### src/rtl/mem_arbiter_pkg.sv
// Shared types for the memory arbiter: FSM states, read-return owner tags,
// and the small counter type used by the starvation and burst counters.
package mem_arbiter_pkg;

  // Arbiter FSM: default CPU priority, or an ongoing locked loader burst.
  typedef enum logic [0:0] {
    ARB_CPU = 1'b0,
    ARB_LDR = 1'b1
  } arb_state_t;

  // Who owns the memory in a given cycle; also tags in-flight reads.
  typedef enum logic [1:0] {
    RD_NONE = 2'd0,
    RD_CPU  = 2'd1,
    RD_LDR  = 2'd2
  } rd_owner_t;

  // MAX_WAIT and BURST_MAX are both limited to 1..15, so 4 bits suffice.
  localparam int CNT_W = 4;
  typedef logic [CNT_W-1:0] cnt_t;

  // Increment that sticks at the limit instead of wrapping.
  function automatic cnt_t cnt_inc_sat(input cnt_t cnt, input cnt_t lim);
    return (cnt >= lim) ? cnt : cnt + cnt_t'(1);
  endfunction

endpackage

### src/rtl/mem_arbiter_if.sv
// Bus bundle between the CPU sequencer, the loader/debug port, the arbiter
// and the single-port memory.
//
// Handshakes:
//   Loader: ldr_req is the loader's valid, ldr_gnt is the arbiter's ready.
//   A beat (read or write) transfers in exactly the cycles where ldr_req and
//   ldr_gnt are both high; ldr_gnt is combinational, so the access happens in
//   the grant cycle. The loader keeps ldr_we/ldr_addr/ldr_wdata stable while
//   ldr_req is high and ldr_gnt is low. Read data returns one cycle after the
//   granted read beat, qualified by ldr_rvalid (no backpressure on returns).
//   CPU: cpu_rd|cpu_wr is the CPU's valid and !cpu_stall is the ready; the
//   CPU holds its strobes, address and data while cpu_stall is high.
//   cpu_rdata follows mem_rdata unconditionally.
interface mem_arbiter_if #(
  parameter int ADDR_W = 5,
  parameter int DATA_W = 8
);
  // CPU side
  logic              cpu_rd;
  logic              cpu_wr;
  logic [ADDR_W-1:0] cpu_addr;
  logic [DATA_W-1:0] cpu_wdata;
  logic [DATA_W-1:0] cpu_rdata;
  logic              cpu_stall;
  // Loader side
  logic              ldr_req;
  logic              ldr_we;
  logic              ldr_lock;
  logic [ADDR_W-1:0] ldr_addr;
  logic [DATA_W-1:0] ldr_wdata;
  logic              ldr_gnt;
  logic              ldr_rvalid;
  logic [DATA_W-1:0] ldr_rdata;
  // Memory side
  logic [ADDR_W-1:0] mem_addr;
  logic [DATA_W-1:0] mem_wdata;
  logic              mem_rd;
  logic              mem_wr;
  logic [DATA_W-1:0] mem_rdata;
  // Status
  logic              err;

  // Arbiter view.
  modport slave (
    input  cpu_rd, cpu_wr, cpu_addr, cpu_wdata,
    output cpu_rdata, cpu_stall,
    input  ldr_req, ldr_we, ldr_lock, ldr_addr, ldr_wdata,
    output ldr_gnt, ldr_rvalid, ldr_rdata,
    output mem_addr, mem_wdata, mem_rd, mem_wr,
    input  mem_rdata,
    output err
  );

  // Requester/memory view (CPU, loader and memory model together).
  modport master (
    output cpu_rd, cpu_wr, cpu_addr, cpu_wdata,
    input  cpu_rdata, cpu_stall,
    output ldr_req, ldr_we, ldr_lock, ldr_addr, ldr_wdata,
    input  ldr_gnt, ldr_rvalid, ldr_rdata,
    input  mem_addr, mem_wdata, mem_rd, mem_wr,
    output mem_rdata,
    input  err
  );

endinterface

### src/rtl/mem_arbiter.sv
// Arbiter sharing the single-port program/data memory between the CPU
// sequencer and the external loader. CPU has priority; a starvation counter
// forces a loader grant after MAX_WAIT contended cycles, and ldr_lock keeps
// the loader on the memory for up to BURST_MAX beats while the CPU waits.
// Grants are combinational: the access happens in the grant cycle.
module mem_arbiter
  import mem_arbiter_pkg::*;
#(
  parameter int ADDR_W    = 5,
  parameter int DATA_W    = 8,
  parameter int MAX_WAIT  = 4,
  parameter int BURST_MAX = 8
) (
  input  logic          clk,
  input  logic          rst,
  mem_arbiter_if.slave  bus,
  output arb_state_t    dbg_state
);

  localparam cnt_t MAX_WAIT_C  = cnt_t'(MAX_WAIT);
  localparam cnt_t BURST_MAX_C = cnt_t'(BURST_MAX);

  arb_state_t state, state_nxt;
  cnt_t       wait_cnt, wait_nxt;
  cnt_t       beat_cnt, beat_nxt;
  rd_owner_t  rd_owner, rd_owner_nxt;
  rd_owner_t  owner;
  rd_owner_t  cpu_rule_owner;
  cnt_t       cpu_rule_wait;
  logic       cpu_req;
  logic       cpu_is_rd;
  logic       cpu_is_wr;
  logic       mem_rd_c;
  logic       mem_wr_c;
  logic       err_q;
  logic [ADDR_W-1:0] mux_addr;
  logic [DATA_W-1:0] mux_wdata;

  // Decode CPU strobes; a simultaneous read+write is treated as a write.
  always_comb begin
    cpu_req   = bus.cpu_rd | bus.cpu_wr;
    cpu_is_wr = bus.cpu_wr;
    cpu_is_rd = bus.cpu_rd & ~bus.cpu_wr;
  end

  // Default-priority decision: CPU wins unless the loader has waited long enough.
  always_comb begin
    cpu_rule_owner = RD_NONE;
    cpu_rule_wait  = '0;
    if (bus.ldr_req && (!cpu_req || wait_cnt >= MAX_WAIT_C)) begin
      cpu_rule_owner = RD_LDR;
    end else if (cpu_req) begin
      cpu_rule_owner = RD_CPU;
      // Only a contended cycle lost by the loader counts towards starvation.
      if (bus.ldr_req) begin
        cpu_rule_wait = wait_cnt + cnt_t'(1);
      end
    end
  end

  // FSM next state, memory owner and counter updates.
  always_comb begin
    state_nxt = state;
    owner     = RD_NONE;
    wait_nxt  = '0;
    beat_nxt  = '0;
    case (state)
      ARB_CPU: begin
        owner    = cpu_rule_owner;
        wait_nxt = cpu_rule_wait;
        if (cpu_rule_owner == RD_LDR && bus.ldr_lock) begin
          state_nxt = ARB_LDR;
          beat_nxt  = cnt_t'(1);
        end
      end
      ARB_LDR: begin
        if (bus.ldr_req && bus.ldr_lock) begin
          if (beat_cnt >= BURST_MAX_C && cpu_req) begin
            // Burst limit reached with the CPU waiting: hand memory back now.
            owner     = RD_CPU;
            state_nxt = ARB_CPU;
          end else begin
            // Without a waiting CPU the burst may run on; the count saturates.
            owner    = RD_LDR;
            beat_nxt = cnt_inc_sat(beat_cnt, BURST_MAX_C);
          end
        end else begin
          // Burst ended by the loader: this cycle falls back to default rules.
          owner     = cpu_rule_owner;
          wait_nxt  = cpu_rule_wait;
          state_nxt = ARB_CPU;
        end
      end
      default: begin
        state_nxt = ARB_CPU;
      end
    endcase
  end

  // Owner mux onto the memory port; with no owner the CPU address is presented.
  always_comb begin
    mux_addr  = bus.cpu_addr;
    mux_wdata = bus.cpu_wdata;
    mem_rd_c  = 1'b0;
    mem_wr_c  = 1'b0;
    if (owner == RD_LDR) begin
      mux_addr  = bus.ldr_addr;
      mux_wdata = bus.ldr_wdata;
      mem_rd_c  = ~bus.ldr_we;
      mem_wr_c  = bus.ldr_we;
    end else if (owner == RD_CPU) begin
      mem_rd_c = cpu_is_rd;
      mem_wr_c = cpu_is_wr;
    end
    if (rst) begin
      mem_rd_c = 1'b0;
      mem_wr_c = 1'b0;
    end
  end

  // Tag each memory read with its owner so the return can be steered.
  always_comb begin
    rd_owner_nxt = mem_rd_c ? owner : RD_NONE;
  end

  // Arbiter state register.
  always_ff @(posedge clk) begin
    if (rst) begin
      state    <= ARB_CPU;
      wait_cnt <= '0;
      beat_cnt <= '0;
    end else begin
      state    <= state_nxt;
      wait_cnt <= wait_nxt;
      beat_cnt <= beat_nxt;
    end
  end

  // Read-return owner register; reset drops any in-flight loader read.
  always_ff @(posedge clk) begin
    if (rst) begin
      rd_owner <= RD_NONE;
    end else begin
      rd_owner <= rd_owner_nxt;
    end
  end

  // Sticky protocol error: CPU strobed read and write together.
  always_ff @(posedge clk) begin
    if (rst) begin
      err_q <= 1'b0;
    end else if (bus.cpu_rd && bus.cpu_wr) begin
      err_q <= 1'b1;
    end
  end

  assign bus.mem_addr   = mux_addr;
  assign bus.mem_wdata  = mux_wdata;
  assign bus.mem_rd     = mem_rd_c;
  assign bus.mem_wr     = mem_wr_c;
  assign bus.ldr_gnt    = ~rst & (owner == RD_LDR);
  assign bus.cpu_stall  = ~rst & cpu_req & (owner != RD_CPU);
  assign bus.ldr_rvalid = (rd_owner == RD_LDR);
  assign bus.ldr_rdata  = bus.mem_rdata;
  assign bus.cpu_rdata  = bus.mem_rdata;
  assign bus.err        = err_q;
  assign dbg_state      = state;

endmodule

### src/flat_wrapper.sv
// flat-port wrapper written by rule: the top's interface ports become plain ports
module mem_arbiter_flat import mem_arbiter_pkg::*;
#(
  parameter int ADDR_W    = 5,
  parameter int DATA_W    = 8,
  parameter int MAX_WAIT  = 4,
  parameter int BURST_MAX = 8
)
  (clk, rst, dbg_state, bus_cpu_rd, bus_cpu_wr, bus_cpu_addr, bus_cpu_wdata, bus_cpu_rdata, bus_cpu_stall, bus_ldr_req, bus_ldr_we, bus_ldr_lock, bus_ldr_addr, bus_ldr_wdata, bus_ldr_gnt, bus_ldr_rvalid, bus_ldr_rdata, bus_mem_addr, bus_mem_wdata, bus_mem_rd, bus_mem_wr, bus_mem_rdata, bus_err);
  mem_arbiter_if #(.ADDR_W(ADDR_W), .DATA_W(DATA_W)) bus_i ();
  input  logic clk;
  input  logic rst;
  output arb_state_t dbg_state;
  input wire logic [$bits(bus_i.cpu_rd)-1:0] bus_cpu_rd;
  input wire logic [$bits(bus_i.cpu_wr)-1:0] bus_cpu_wr;
  input wire logic [$bits(bus_i.cpu_addr)-1:0] bus_cpu_addr;
  input wire logic [$bits(bus_i.cpu_wdata)-1:0] bus_cpu_wdata;
  output wire logic [$bits(bus_i.cpu_rdata)-1:0] bus_cpu_rdata;
  output wire logic [$bits(bus_i.cpu_stall)-1:0] bus_cpu_stall;
  input wire logic [$bits(bus_i.ldr_req)-1:0] bus_ldr_req;
  input wire logic [$bits(bus_i.ldr_we)-1:0] bus_ldr_we;
  input wire logic [$bits(bus_i.ldr_lock)-1:0] bus_ldr_lock;
  input wire logic [$bits(bus_i.ldr_addr)-1:0] bus_ldr_addr;
  input wire logic [$bits(bus_i.ldr_wdata)-1:0] bus_ldr_wdata;
  output wire logic [$bits(bus_i.ldr_gnt)-1:0] bus_ldr_gnt;
  output wire logic [$bits(bus_i.ldr_rvalid)-1:0] bus_ldr_rvalid;
  output wire logic [$bits(bus_i.ldr_rdata)-1:0] bus_ldr_rdata;
  output wire logic [$bits(bus_i.mem_addr)-1:0] bus_mem_addr;
  output wire logic [$bits(bus_i.mem_wdata)-1:0] bus_mem_wdata;
  output wire logic [$bits(bus_i.mem_rd)-1:0] bus_mem_rd;
  output wire logic [$bits(bus_i.mem_wr)-1:0] bus_mem_wr;
  input wire logic [$bits(bus_i.mem_rdata)-1:0] bus_mem_rdata;
  output wire logic [$bits(bus_i.err)-1:0] bus_err;
  assign bus_i.cpu_rd = bus_cpu_rd;
  assign bus_i.cpu_wr = bus_cpu_wr;
  assign bus_i.cpu_addr = bus_cpu_addr;
  assign bus_i.cpu_wdata = bus_cpu_wdata;
  assign bus_cpu_rdata = bus_i.cpu_rdata;
  assign bus_cpu_stall = bus_i.cpu_stall;
  assign bus_i.ldr_req = bus_ldr_req;
  assign bus_i.ldr_we = bus_ldr_we;
  assign bus_i.ldr_lock = bus_ldr_lock;
  assign bus_i.ldr_addr = bus_ldr_addr;
  assign bus_i.ldr_wdata = bus_ldr_wdata;
  assign bus_ldr_gnt = bus_i.ldr_gnt;
  assign bus_ldr_rvalid = bus_i.ldr_rvalid;
  assign bus_ldr_rdata = bus_i.ldr_rdata;
  assign bus_mem_addr = bus_i.mem_addr;
  assign bus_mem_wdata = bus_i.mem_wdata;
  assign bus_mem_rd = bus_i.mem_rd;
  assign bus_mem_wr = bus_i.mem_wr;
  assign bus_i.mem_rdata = bus_mem_rdata;
  assign bus_err = bus_i.err;
  mem_arbiter #(.ADDR_W(ADDR_W), .DATA_W(DATA_W), .MAX_WAIT(MAX_WAIT), .BURST_MAX(BURST_MAX)) u_core (.clk(clk), .rst(rst), .bus(bus_i), .dbg_state(dbg_state));
endmodule
### config.mk
export PLATFORM = asap7
export DESIGN_NAME = mem_arbiter_flat
export DESIGN_NICKNAME = d
export VERILOG_FILES = /design/src/rtl/mem_arbiter_pkg.sv /design/src/rtl/mem_arbiter_if.sv /design/src/rtl/mem_arbiter.sv /design/src/flat_wrapper.sv
export SDC_FILE = /design/constraint.sdc
export NUM_CORES = 1
export LEC_CHECK = 0
export BUFFER_PORTS_ARGS = -buffer_cell BUFx2_ASAP7_75t_R
export CAP_MARGIN = 20
export CELL_PAD_IN_SITES_DETAIL_PLACEMENT = 0
export CELL_PAD_IN_SITES_GLOBAL_PLACEMENT = 1
export CORE_MARGIN = 1
export CORE_UTILIZATION = 28
export CORNER = TC
export CTS_CLUSTER_SIZE = 40
export DETAILED_ROUTE_END_ITERATION = 8
export PLACE_DENSITY_LB_ADDON = 0.1
export SLEW_MARGIN = 20
export SYNTH_ARGS = -nofsm -noshare
export SYNTH_HDL_FRONTEND = slang
export SYNTH_SLANG_ARGS = --single-unit
### constraint.sdc
# times in ps, capacitances in fF
create_clock -name clk -period 290 [get_ports clk]
set_input_delay 58 -clock clk [delete_from_list [all_inputs] [get_ports clk]]
set_output_delay 58 -clock clk [all_outputs]
set_load 3 [all_outputs]
# ---- Word level (Yosys, flattened, before mapping)
# Cells that the tools add are included.
dict set report word_totals {
  reg_bits 12
  inputBits 41
  word_cells 60
}
dict set report op_classes {
  n_addsub 2
  magnitude_cmp 2
  eq_ne 6
  mux 27
  n_bitwise 10
  reduce_logical 8
}
# cell n
set op_table {}
lappend op_table {{$mux 4} 7}
lappend op_table {{$pmux 4 s2} 2}
lappend op_table {{$mux 1} 11}
lappend op_table {{$add 4x1->4 const B} 2}
lappend op_table {{$mux 8} 1}
lappend op_table {{$eq 2x2->1 const B} 3}
lappend op_table {{$mux 2} 3}
lappend op_table {{$logic_and 1x1->1} 5}
lappend op_table {{$mux 5} 1}
lappend op_table {{$not 1->1} 5}
lappend op_table {{$and 1x1->1} 4}
lappend op_table {{$ge 4x3->1 const B} 1}
lappend op_table {{$ge 4x4->1 const B} 1}
lappend op_table {{$ne 4x4->1 const B} 1}
lappend op_table {{$pmux 2 s2} 1}
lappend op_table {{$eq 2x1->1 const B} 1}
lappend op_table {{$ne 2x1->1 const B} 1}
lappend op_table {{$pmux 1 s2} 1}
lappend op_table {{$reduce_or 2->1} 1}
lappend op_table {{$logic_not 1->1} 1}
lappend op_table {{$logic_or 1x1->1} 1}
lappend op_table {{$or 1x1->1} 1}

# ---- Depth between registers and ports, before layout
# Gate-level depths: netlist (run 1).
dict set report depth {
  ltp_word 13
  depth_mapped 6
  ltp_nobuf 4
}

# ---- Worst setup path before layout (run 1)
# OpenSTA, ideal clock, no wires.
dict set report synth_timing {
  kind {input port to output port}
  from {in bus_cpu_wr}
  to {out bus_mem_addr[0]}
  arrival_time_ps 214.0
  required_time_ps 232.0
  slack_ps 18.0
  stages 5
  path_cell_list {OR2x2 -> AO221x2 -> BUFx6f -> OA211x2 -> AO21x1}
}
dict set report synth_between {
  elab_chain_len 9
  elab_cells_between_ends 12
  cone_classes {1 x eq/ne; 6 x mux; 1 x bitwise; 4 x reduce/logical}
}
# element line
set synth_lines {}
lappend synth_lines {{start, declared} flat_wrapper.sv:15} ;# input wire logic [$bits(bus_i.cpu_wr)-1:0] bus_cpu_wr;
lappend synth_lines {{$or 1x1->1 *} mem_arbiter.sv:41} ;# cpu_req = bus.cpu_rd | bus.cpu_wr;
lappend synth_lines {{$logic_not 1->1} mem_arbiter.sv:50} ;# if (bus.ldr_req && (!cpu_req || wait_cnt >= MAX_WAIT_C)) begin
lappend synth_lines {{$logic_or 1x1->1} mem_arbiter.sv:50}
lappend synth_lines {{$logic_and 1x1->1} mem_arbiter.sv:50}
lappend synth_lines {{$mux 2} mem_arbiter.sv:50}
lappend synth_lines {{$mux 2} mem_arbiter.sv:77} ;# if (bus.ldr_req && bus.ldr_lock) begin
lappend synth_lines {{$pmux 2 s2 *} mem_arbiter.sv:67} ;# case (state)
lappend synth_lines {{$eq 2x2->1 *} mem_arbiter.sv:106} ;# if (owner == RD_LDR) begin
lappend synth_lines {{$mux 5 *} mem_arbiter.sv:106}
lappend synth_lines {{end, declared} flat_wrapper.sv:28} ;# output wire logic [$bits(bus_i.mem_addr)-1:0] bus_mem_addr;
# Every way passes the cells marked *; elsewhere a longest branch is shown, timed or not.

# ---- Worst setup path in the final report (run 1)
dict set report layout_timing {
  from {reg u_core.state, in the netlist u_core.dbg_state}
  to {out bus_mem_addr[4]}
}
dict set report layout_between {
  elab_chain_len 4
}
# element line
set layout_lines {}
lappend layout_lines {{start, declared} mem_arbiter.sv:23} ;# arb_state_t state, state_nxt;
lappend layout_lines {{start signal, assigned} mem_arbiter.sv:133} ;# state <= state_nxt;
lappend layout_lines {{$not 1->1} mem_arbiter.sv:67}
lappend layout_lines {{$pmux 2 s2 *} mem_arbiter.sv:67}
lappend layout_lines {{$eq 2x2->1 *} mem_arbiter.sv:106}
lappend layout_lines {{$mux 5 *} mem_arbiter.sv:106}
# Marked as above.

==> key figures, run 1 <==
Run
  – Max-Cap Viols: 0

Drt
  – Routed M3 length: 138 µm
  – Vias after detailed routing: 1,188
  – M4 routed WL: 33 µm
  – DRT M2 WL: 124 µm
  – DR vias/cell: 5.684
  – DRT Wirelength: 329 µm
  – Max Used Layer: M5
  – DR iter-0 viols: 26
  – Routed Antenna Nets: 0
  – WL/cell: 1.574 µm
  – DRC Markers: 0
  – DRT Pass-1 Iters: 2

Logic synthesis
  – Synth cell types: 23
  – Yosys warnings: 1
  – Post-synthesis sequential area ratio: 26.04%
  – FF+latch count, synth: 11
  – Post-Syn Area per Cell: 0.1110 µm²
  – Synth Net Count: 152
  – Cell Area, Synth: 12.32 µm²
  – Cell count after synthesis: 111

GRT
  – Remaining global-route overflow: 0
  – Vias in the first global route: 1,197
  – GRT Overall Usage: 5.433%
  – First-pass GRT wire length: 522 µm
  – Pin count of the biggest net entering global routing: 12

STA
  – Final Hold Viols: 0
  – Rel. slew slack: 86.50%
  – F_max: 3086 MHz
  – Slew @ Worst Pin: 43.19 ps
  – Post-route setup slack: -34.04 ps
  – Post-route setup TNS: -536.3 ps
  – Crit path time final: 324.0 ps
  – Final Skew: 2.762 ps
  – Unrepaired setup endpoints after global routing: true
  – Final Max Tran Viols: 0
  – Final clock period utilization by the worst path: 111.7%
  – Final setup vio count: 17

Placed design
  – Final HPWL DP: 260.7 µm
  – # placed instances: 202
  – IO Port Bufs: 52
  – GP Congestion: 0.5257
  – Pre-CTS WS: -21.31 ps

Worst setup path
  – FF-to-FF Start: u_core.dbg_state
  – CP max FO: 11
  – Crit Path Class: reg -> out
  – Critical Path Slowest Stage Cell: DFFHQNx1
  – Worst EP arrival: 266 ps
  – RR Endpoint: u_core.beat_cnt[0]
  – Buffers & Inverters on Critical Path: 3
  – Type of origin of the critical path: register
  – Cell family with the largest share of critical-path delay: compound AO/OA/AOI/OAI gates
  – FF-to-FF setup slack: 68 ps
  – Worst Path Required: 232 ps
  – Reg2Reg Depth: 4
  – Crit-path cells: INVx2 > AO221x2 > OAI21x1 > BUFx6f > AO21x1 > BUFx3
  – Critical path depth: 6
  – Slowest stage delay, CP: 66 ps
  – Critical Path End Type: output pin

Clock tree
  – Clk buf depth: 2
  – CTS tree: done
  – Cts bufs inserted: 3
  – H-Tree Depth: 1
  – Root buffer cell: BUFx2
  – Worst-Skew Late Latency: 41 ps
  – Worst-path clk slew: 22 ps
  – CTS Sinks: 11

Worst hold path
  – Endpoint, Worst Hold: u_core.rd_owner[1]
  – Hold path depth: 3
  – Hold Crit Class: in -> reg
  – Hold wc startpoint: bus_ldr_we

Pwr
  – Total chip power: 118.6 µW
  – Clock network power share: 24.6%
  – Gate power share: 36.2%
  – Cell Pwr Density: 6553 nW/µm²
  – Maximum VDD drop: 1.108 mV
  – Sequential fraction of design power: 39.2%
  – Lkg Pwr: 17.60 nW
  – Sw Pwr: 33.21 µW
  – Sw frac: 28.01%
  – P_int: 85.35 µW

Outcome
  – Status: finished with violations
  – Failing checks: setup timing

Die
  – Die area: 74.53 µm²
  – I/O Pins: 77
  – Die extent in x: 8.633 µm
  – Row Count: 24
  – Chip height: 8.633 µm
  – Initial Util: 28.86%
  – Core area: 42.69 µm²

Layout
  – Post-Layout Cell Count: 209
  – Nets@finish: 203
  – Area grow syn2layout: 46.87%
  – ANT cells: 0
  – Storage cell area: 3.208 µm²
  – Filler Cells Inserted: 268
  – Area of the multi-input gates: 6.955 µm²
  – Ratio of cells with drive above 1 in the final layout: 65.84%
routing by layer:
metal,up-vias,global-route usage [%]
M2,569,10.65
M6,0,0
M7,-,0
M1,475,-
M4,56,2.940
M3,88,10.40
M5,0,2.623
sequential cells by signal, summed over array words and instances, names as in the netlist:
| register | cells |
|---|---|
| u_core.beat_cnt | 4 |
| u_core.bus.err | 1 |
| u_core.dbg_state | 1 |
| u_core.rd_owner | 2 |
| u_core.wait_cnt | 3 |
placed cells by master, fill, tap and decap left out, drive strengths merged, types with 2 or more instances in the layout:
master and instances:
AO221 2, OA211 16, INV 12, OR3 4, DFFHQN 11, AND2 9, BUF 71, OA21 3
AND3 4, AO21 16, NOR2 3, OAI21 2, AND4 2
cell type report:
type | instances | share of cell area (%)
clock buffer | 4 | 1.612
inverter | 12 | 2.981
multi-input combinational | 67 | 38.44
sequential | 11 | 17.73
tap | 48 | 7.736
timing repair buffer | 67 | 31.51
what timing repair did:
action	CTS	global route
resized for setup	21	0
cloned	1	0
endpoints found under the setup margin	17	17
setup buffers	2	0
hold buffers	0	0
pin swaps	4	0
Yosys cell counts:
| library cell | count | share of area [%] |
|---|---|---|
| BUFx2 | 18 | 11 |
| OA211x2 | 16 | 15 |
| AO21x1 | 15 | 11 |
| DFFHQNx1 | 11 | 26 |
| INVx1 | 11 | 3.9 |
| AND2x2 | 9 | 6.4 |
| AND3x1 | 4 | 2.8 |
| OR3x1 | 4 | 2.8 |
| BUFx6f | 3 | 3.6 |
| NOR2x1 | 3 | 2.1 |
| OA21x2 | 3 | 2.5 |
| AND4x1 | 2 | 1.7 |
| OAI21x1 | 2 | 1.9 |
| AO21x2 | 1 | 0.83 |
| AO221x2 | 1 | 1.3 |
| AOI211x1 | 1 | 1.4 |
| AOI21x1 | 1 | 0.95 |
| BUFx3 | 1 | 0.71 |
| INVx2 | 1 | 0.47 |
| OR2x2 | 1 | 0.71 |
| OR4x1 | 1 | 0.83 |
| XNOR2x2 | 1 | 1.3 |
| XOR2x2 | 1 | 1.3 |
cell families (layout without fill, tap and decap cells):
logic type,Yosys count,after routing,synth area share [%]
flops,11,11,26.04
buf+inv,34,83,19.29
xor+xnor,2,2,2.604
compound gates,40,41,34.67
simple gates,24,24,17.40
through the flow:
stage | util, % | area [µm²] | hold slack [ps]
floorplan | - | 12.32 | 59.22
global placement | 39.92 | 17.04 | 65.89
detailed placement | 39.92 | 17.04 | 66.84
CTS | 42.38 | 18.09 | 45.03
global route | 42.38 | 18.09 | 44.65
finish | 42.38 | 18.09 | 45.56
power by group through the flow:
| stage | clock, mW | sequential (mW) | combinational, mW |
|---|---|---|---|
| 2_1_floorplan | 0 | 0.0483 | 0.0301 |
| 3_3_place_gp | 0 | 0.0483 | 0.0395 |
| 3_5_place_dp | 0 | 0.0483 | 0.0396 |
| 4_1_cts | 0.0298 | 0.0465 | 0.0433 |
| 5_1_grt | 0.0310 | 0.0465 | 0.0447 |
| 6_report | 0.0291 | 0.0465 | 0.0429 |
worst min-delay path, cell delays in order:
cell and delay, ps:
BUFx2 15, NOR2x1 9, AND2x2 19
how the worst max path moves through the flow:
stage,startpoint,end
after floorplan,bus_cpu_wr,bus_mem_addr[0]
after global placement,bus_cpu_wr,bus_mem_rd
after detailed placement,bus_cpu_wr,bus_mem_rd
after CTS,u_core.dbg_state,bus_mem_addr[4]
after global routing,u_core.dbg_state,bus_mem_wdata[0]
final,u_core.dbg_state,bus_mem_addr[4]
Note: power is estimated with default switching activity, not from simulation.
==> run 2, diff against run 1 <==
- CTS_CLUSTER_DIAMETER: not set -> 8
- GPL_TIMING_DRIVEN: not set -> 0
==> run 2 against run 1 <==
Against the previous run: the flow still finishes with violations (setup timing); clock power is 1% lower; maximum frequency is 0.43% higher; register-to-register slack better by 16 ps; worst setup slack better by 1.4 ps; clock-buffer cell count stayed put; highest routed layer unchanged.
==> key figures, run 2 (synthesis gave the netlist of run 1 again) <==
Drt
  – WL/cell: 1.407 µm (was 1.574 µm)
  – DRC Markers: 0 (unchanged)
  – DR vias/cell: 5.373 (was 5.684)
  – Vias after detailed routing: 1,268 (was 1,188)
  – DR iter-0 viols: 8 (was 26)
  – DRT Pass-1 Iters: 2 (unchanged)
  – DRT Wirelength: 332 µm (was 329 µm)
  – Routed Antenna Nets: 0 (unchanged)

Pwr
  – Gate power share: 41.0% (was 36.2%)
  – P_int: 90.30 µW (was 85.35 µW)
  – Sw Pwr: 37.26 µW (was 33.21 µW)
  – Lkg Pwr: 19.26 nW (was 17.60 nW)
  – Clock network power share: 22.5% (was 24.6%)
  – Sw frac: 29.21% (was 28.01%)
  – Cell Pwr Density: 6392 nW/µm² (was 6553 nW/µm²)
  – Sequential fraction of design power: 36.5% (was 39.2%)
  – Maximum VDD drop: 1.249 mV (was 1.108 mV)

Layout
  – Area grow syn2layout: 62.01% (was 46.87%)
  – Top reg by flops: u_core.beat_cnt (unchanged)
  – Filler Cells Inserted: 258 (was 268)
  – Commonest non-fill, non-tap cell in the layout: BUFx2 (unchanged)
  – Ratio of cells with drive above 1 in the final layout: 70.74% (was 65.84%)
  – ANT cells: 0 (unchanged)
  – Most frequent cells in the layout: 72 x BUFx2, 21 x BUFx3, 16 x OA211x2, 15 x AO21x1 (was 39 x BUFx2, 26 x BUFx3, 16 x OA211x2, 15 x AO21x1)
  – Storage cell area: 3.208 µm² (unchanged)
  – Area of the multi-input gates: 6.853 µm² (was 6.955 µm²)
  – Largest registers: u_core.beat_cnt x4, u_core.wait_cnt x3, u_core.rd_owner x2 (unchanged)
  – Nets@finish: 230 (was 203)
  – Number of flip-flops in the largest register: 4 (unchanged)
  – Finished Core Util: 46.76% (was 42.38%)

STA
  – Worst Hold Slack: 45.47 ps (was 45.56 ps)
  – Final setup vio count: 17 (unchanged)
  – Final Hold Viols: 0 (unchanged)
  – Final Max Tran Viols: 0 (unchanged)
  – Post-route setup TNS: -501.5 ps (was -536.3 ps)
  – Slew @ Worst Pin: 68.31 ps (was 43.19 ps)
  – Crit path time final: 322.6 ps (was 324.0 ps)
  – Final clock period utilization by the worst path: 111.3% (was 111.7%)
  – Unrepaired setup endpoints after global routing: true (unchanged)
  – Final Skew: 2.091 ps (was 2.762 ps)
  – F_max: 3099 MHz (was 3086 MHz)
  – Post-route setup slack: -32.64 ps (was -34.04 ps)
  – Rel. slew slack: 78.65% (was 86.50%)

Placed design
  – IO Port Bufs: 68 (was 52)
  – Pre-CTS WS: -31.13 ps (was -21.31 ps)
  – GP Congestion: 0.5165 (was 0.5257)
  – Final HPWL DP: 285.8 µm (was 260.7 µm)

GRT
  – First-pass GRT wire length: 544 µm (was 522 µm)
  – Pin count of the biggest net entering global routing: 11 (was 12)
  – Remaining global-route overflow: 0 (unchanged)
  – Vias in the first global route: 1,327 (was 1,197)
  – GRT Overall Usage: 5.574% (was 5.433%)

Worst hold path
  – Hold path depth: 3 (unchanged)
  – Hold Crit Class: in -> reg (unchanged)

Worst setup path
  – Critical path launch point: u_core.dbg_state (unchanged)
  – Reg2Reg Depth: 4 (unchanged)
  – Worst Setup EP: bus_mem_wdata[3] (was bus_mem_addr[4])
  – Worst Path Required: 232 ps (about the same)
  – Type of origin of the critical path: register (unchanged)
  – FF-to-FF Start: u_core.dbg_state (unchanged)
  – RR Endpoint: u_core.beat_cnt[3] (was u_core.beat_cnt[0])
  – Critical Path End Type: output pin (unchanged)
  – CP max FO: 10 (was 11)
  – Worst EP arrival: 265 ps (was 266 ps)
  – Crit Path Class: reg -> out (unchanged)
  – FF-to-FF setup slack: 83 ps (was 68 ps)

Die
  – Initial Util: 28.86% (unchanged)
  – I/O Pins: 77 (unchanged)
  – Row Count: 24 (unchanged)
  – Core area: 42.69 µm² (unchanged)
  – Chip height: 8.633 µm (unchanged)
  – Die extent in x: 8.633 µm (unchanged)
  – Die area: 74.53 µm² (unchanged)

Clock tree
  – Cts bufs inserted: 3 (unchanged)
  – H-Tree Depth: 1 (unchanged)
  – CTS Sinks: 11 (unchanged)
  – CTS tree: done (unchanged)
  – Worst-path clk slew: 20 ps (was 22 ps)
  – Root buffer cell: BUFx2 (unchanged)
  – Worst-Skew Late Latency: 40 ps (was 41 ps)
  – Clk buf depth: 2 (unchanged)

Outcome
  – Status: finished with violations (unchanged)
  – Failing checks: setup timing (unchanged)

Run
  – Max-Cap Viols: 0 (unchanged)
==> run 2: critical path: stages, from the launching register on <==
cell and delay, ps:
DFFHQNx1 64, INVx2 12, AO221x2 44, BUFx6f 24, OA211x2 35, AO21x1 23, BUFx3 21
==> run 2: stage by stage <==
stage                     power, mW  std cells  cell area (µm²)
final                        0.1276        236            19.96
after global routing         0.1318        236            19.96
after CTS                    0.1287        235            19.76
after detailed placement    0.09774        227            18.68
after global placement      0.09746        227            18.68
after floorplan             0.07833        111            12.32
==> run 2: timing repair <==
item	4_1_cts	5_1_grt
hold buffers	0	0
gates resized for setup	22	1
pin swaps	4	2
cloned	0	0
endpoints found under the hold margin	0	0
setup endpoints to repair	17	17
setup buffers	5	1
==> run 2: worst min-delay path by stage <==
| stage | from | endpoint | slack (ps) |
|---|---|---|---|
| 6_report | bus_ldr_we | u_core.rd_owner[1] | 45 |
| 5_1_grt | bus_ldr_we | u_core.rd_owner[1] | 45 |
| 4_1_cts | bus_ldr_we | u_core.rd_owner[1] | 45 |
| 3_5_place_dp | u_core.beat_cnt[3] | u_core.beat_cnt[3] | 63 |
| 3_3_place_gp | u_core.beat_cnt[3] | u_core.beat_cnt[3] | 63 |
| 2_1_floorplan | u_core.beat_cnt[3] | u_core.beat_cnt[3] | 59 |
==> run 2: metal layers <==
layer / vias up / share of wire (%) / global-route usage (%) / wire (µm)
M4: 50 / 11 / 3.157 / 38
M3: 100 / 39 / 9.522 / 128
M5: 0 / 13 / 4.105 / 44
M2: 593 / 36 / 10.91 / 121
M6: 0 / 0 / 0 / 0
M7: - / 0 / 0 / 0
M1: 525 / - / - / -
==> run 2: power groups by stage <==
stage,Sequential [mW],Combinational [mW],Clock (mW)
6_report,0.0466,0.0523,0.0287
2_1_floorplan,0.0483,0.0301,0
3_3_place_gp,0.0483,0.0492,0
3_5_place_dp,0.0483,0.0494,0
5_1_grt,0.0465,0.0545,0.0308
4_1_cts,0.0465,0.0527,0.0295
==> run 2: area by class of cell <==
class / instances / share of cell area [%]
Multi-Input combinational cell: 66 / 34.33
Tap cell: 48 / 7.012
Clock buffer: 4 / 1.461
Timing Repair Buffer: 74 / 29.58
Buffer: 21 / 8.839
Inverter: 12 / 2.703
Sequential cell: 11 / 16.07
==> run 3, diff against run 2 <==
- SKIP_LAST_GASP: not set -> 1
==> run 3 against run 2 <==
Against the previous run: the flow still finishes with violations (setup timing); first-iteration DRC count up 75%; via count down 1.0%; die area unchanged; sequential power about the same; clock power about the same; clock-buffer cell count unchanged; sequential share of layout area up 0.29 points; critical endpoint is now bus_mem_wdata[5].
==> key figures, run 3 (synthesis gave the netlist of run 1 again) <==
Outcome
  – Status: finished with violations (unchanged)
  – Failing checks: setup timing (unchanged)

Worst setup path
  – Crit-path cells: INVx2 > AO221x2 > BUFx6f > OA211x2 > AO21x1 > BUFx2 (was INVx2 > AO221x2 > BUFx6f > OA211x2 > AO21x1 > BUFx3)
  – Crit Path Class: reg -> out (unchanged)
  – Type of origin of the critical path: register (unchanged)
  – Buffers & Inverters on Critical Path: 3 (unchanged)
  – FF-to-FF Start: u_core.beat_cnt[3] (was u_core.dbg_state)
  – CP max FO: 10 (unchanged)
  – Slowest stage delay, CP: 64 ps (about the same)
  – Critical Path Slowest Stage Cell: DFFHQNx1 (unchanged)
  – Critical Path End Type: output pin (unchanged)
  – Worst Path Required: 232 ps (about the same)
  – Worst EP arrival: 267 ps (was 265 ps)
  – Cell family with the largest share of critical-path delay: compound AO/OA/AOI/OAI gates (unchanged)
  – Critical path launch point: u_core.dbg_state (unchanged)

Drt
  – WL/cell: 1.407 µm (unchanged)
  – DRC Markers: 0 (unchanged)
  – Routed Antenna Nets: 0 (unchanged)
  – DRT Wirelength: 332 µm (unchanged)
  – Vias after detailed routing: 1,255 (was 1,268)
  – DR iter-0 viols: 14 (was 8)
  – DRT Pass-1 Iters: 4 (was 2)
  – DR vias/cell: 5.318 (was 5.373)

STA
  – Unrepaired setup endpoints after global routing: true (unchanged)
  – Final Skew: 2.078 ps (was 2.091 ps)
  – Crit path time final: 324.6 ps (was 322.6 ps)
  – Post-route setup TNS: -533.9 ps (was -501.5 ps)
  – Final Hold Viols: 0 (unchanged)
  – Slew @ Worst Pin: 64.05 ps (was 68.31 ps)
  – Final setup vio count: 17 (unchanged)
  – Rel. slew slack: 79.98% (was 78.65%)
  – Final Max Tran Viols: 0 (unchanged)
  – Worst Hold Slack: 45.46 ps (was 45.47 ps)
  – Post-route setup slack: -34.63 ps (was -32.64 ps)
  – F_max: 3080 MHz (was 3099 MHz)
  – Final clock period utilization by the worst path: 111.9% (was 111.3%)

GRT
  – Vias in the first global route: 1,319 (was 1,327)
  – Remaining global-route overflow: 0 (unchanged)
  – First-pass GRT wire length: 543 µm (was 544 µm)
  – Pin count of the biggest net entering global routing: 11 (unchanged)
  – GRT Overall Usage: 5.574% (unchanged)

Clock tree
  – Cts bufs inserted: 3 (unchanged)
  – Root buffer cell: BUFx2 (unchanged)
  – Clk buf depth: 2 (unchanged)
  – CTS Sinks: 11 (unchanged)
  – Worst-Skew Late Latency: 40 ps (about the same)
  – H-Tree Depth: 1 (unchanged)
  – Worst-path clk slew: 20 ps (about the same)
  – Post-CTS Hold Buffers: 0 (unchanged)
  – CTS tree: done (unchanged)

Run
  – Max-Cap Viols: 0 (unchanged)

Layout
  – Nets@finish: 230 (unchanged)
  – Area grow syn2layout: 59.17% (was 62.01%)
  – Top reg by flops: u_core.beat_cnt (unchanged)
  – Final instance area: 19.61 µm² (was 19.96 µm²)
  – ANT cells: 0 (unchanged)
  – Commonest non-fill, non-tap cell in the layout: BUFx2 (unchanged)
  – Ratio of cells with drive above 1 in the final layout: 70.74% (unchanged)
  – Finished Core Util: 45.94% (was 46.76%)
  – Most frequent cells in the layout: 84 x BUFx2, 16 x OA211x2, 15 x AO21x1, 11 x INVx1, 11 x DFFHQNx1 (was 72 x BUFx2, 21 x BUFx3, 16 x OA211x2, 15 x AO21x1)
  – Post-Layout Cell Count: 236 (unchanged)
  – Number of flip-flops in the largest register: 4 (unchanged)
  – Largest registers: u_core.beat_cnt x4, u_core.wait_cnt x3, u_core.rd_owner x2 (unchanged)

Pwr
  – Maximum VDD drop: 1.246 mV (was 1.249 mV)
  – Total chip power: 125.7 µW (was 127.6 µW)
  – Cell Pwr Density: 6409 nW/µm² (was 6392 nW/µm²)
  – Lkg Pwr: 18.37 nW (was 19.26 nW)

Placed design
  – DP Area: 18.68 µm² (unchanged)
  – # placed instances: 227 (unchanged)
  – Final HPWL DP: 285.8 µm (unchanged)
  – Pre-CTS WS: -31.13 ps (unchanged)
  – IO Port Bufs: 68 (unchanged)
  – GP Congestion: 0.5165 (unchanged)

Worst hold path
  – Hold wc startpoint: bus_ldr_we (unchanged)
  – Hold Crit Class: in -> reg (unchanged)

Die
  – Core area: 42.69 µm² (unchanged)
  – Row Count: 24 (unchanged)
  – Chip height: 8.633 µm (unchanged)
  – Die area: 74.53 µm² (unchanged)
  – Initial Util: 28.86% (unchanged)
  – Die extent in x: 8.633 µm (unchanged)
  – I/O Pins: 77 (unchanged)
-- run 3: worst register-to-register path: cells and delay by family, from the launching register on --
kind | cells | stage delay (ps)
AOI/OAI and AO/OA | 1 | 15
buffers and inverters | 2 | 49
DFF | 1 | 57
and+or+nand+nor | 2 | 75
-- run 3: worst paths after layout --
check | to | slack [ps] | cells after the start
setup reg to reg | u_core.beat_cnt[3] | 83 | 5
setup / recovery | bus_mem_wdata[5] | -35 | 6
hold reg to reg | u_core.wait_cnt[0] | 68 | 1
hold / removal | u_core.rd_owner[1] | 45 | 3
-- run 3: final cells by class --
cell class	count	area, µm²
Fill cell	263	23.08
Timing Repair Buffer	74	5.672
Sequential cell	11	3.208
Buffer	21	1.764
Inverter	12	0.5395
Multi-Input combinational cell	66	6.736
Clock buffer	4	0.2916
Tap cell	48	1.400
-- run 3: repair_timing --
action | CTS | global route
setup buffers | 5 | 1
setup endpoints to repair | 17 | 17
pin swaps | 4 | 2
resized for setup | 7 | 1
-- run 3: power breakdown --
part	total (mW)	internal (mW)	switching [mW]
combinational	0.0504	0.0288	0.0217
sequential	0.0466	0.0460	0.000603
clock	0.0287	0.0140	0.0147
total	0.126	0.0887	0.0370
-- run 3: per-layer routing --
metal  GRT usage [%]  routed length, µm  part of all wire [%]
M7                 0                  0                     0
M6                 0                  0                     0
M5             4.105                 45                    14
M4             3.266                 39                    12
M3             9.438                127                    38
M2             10.91                119                    36
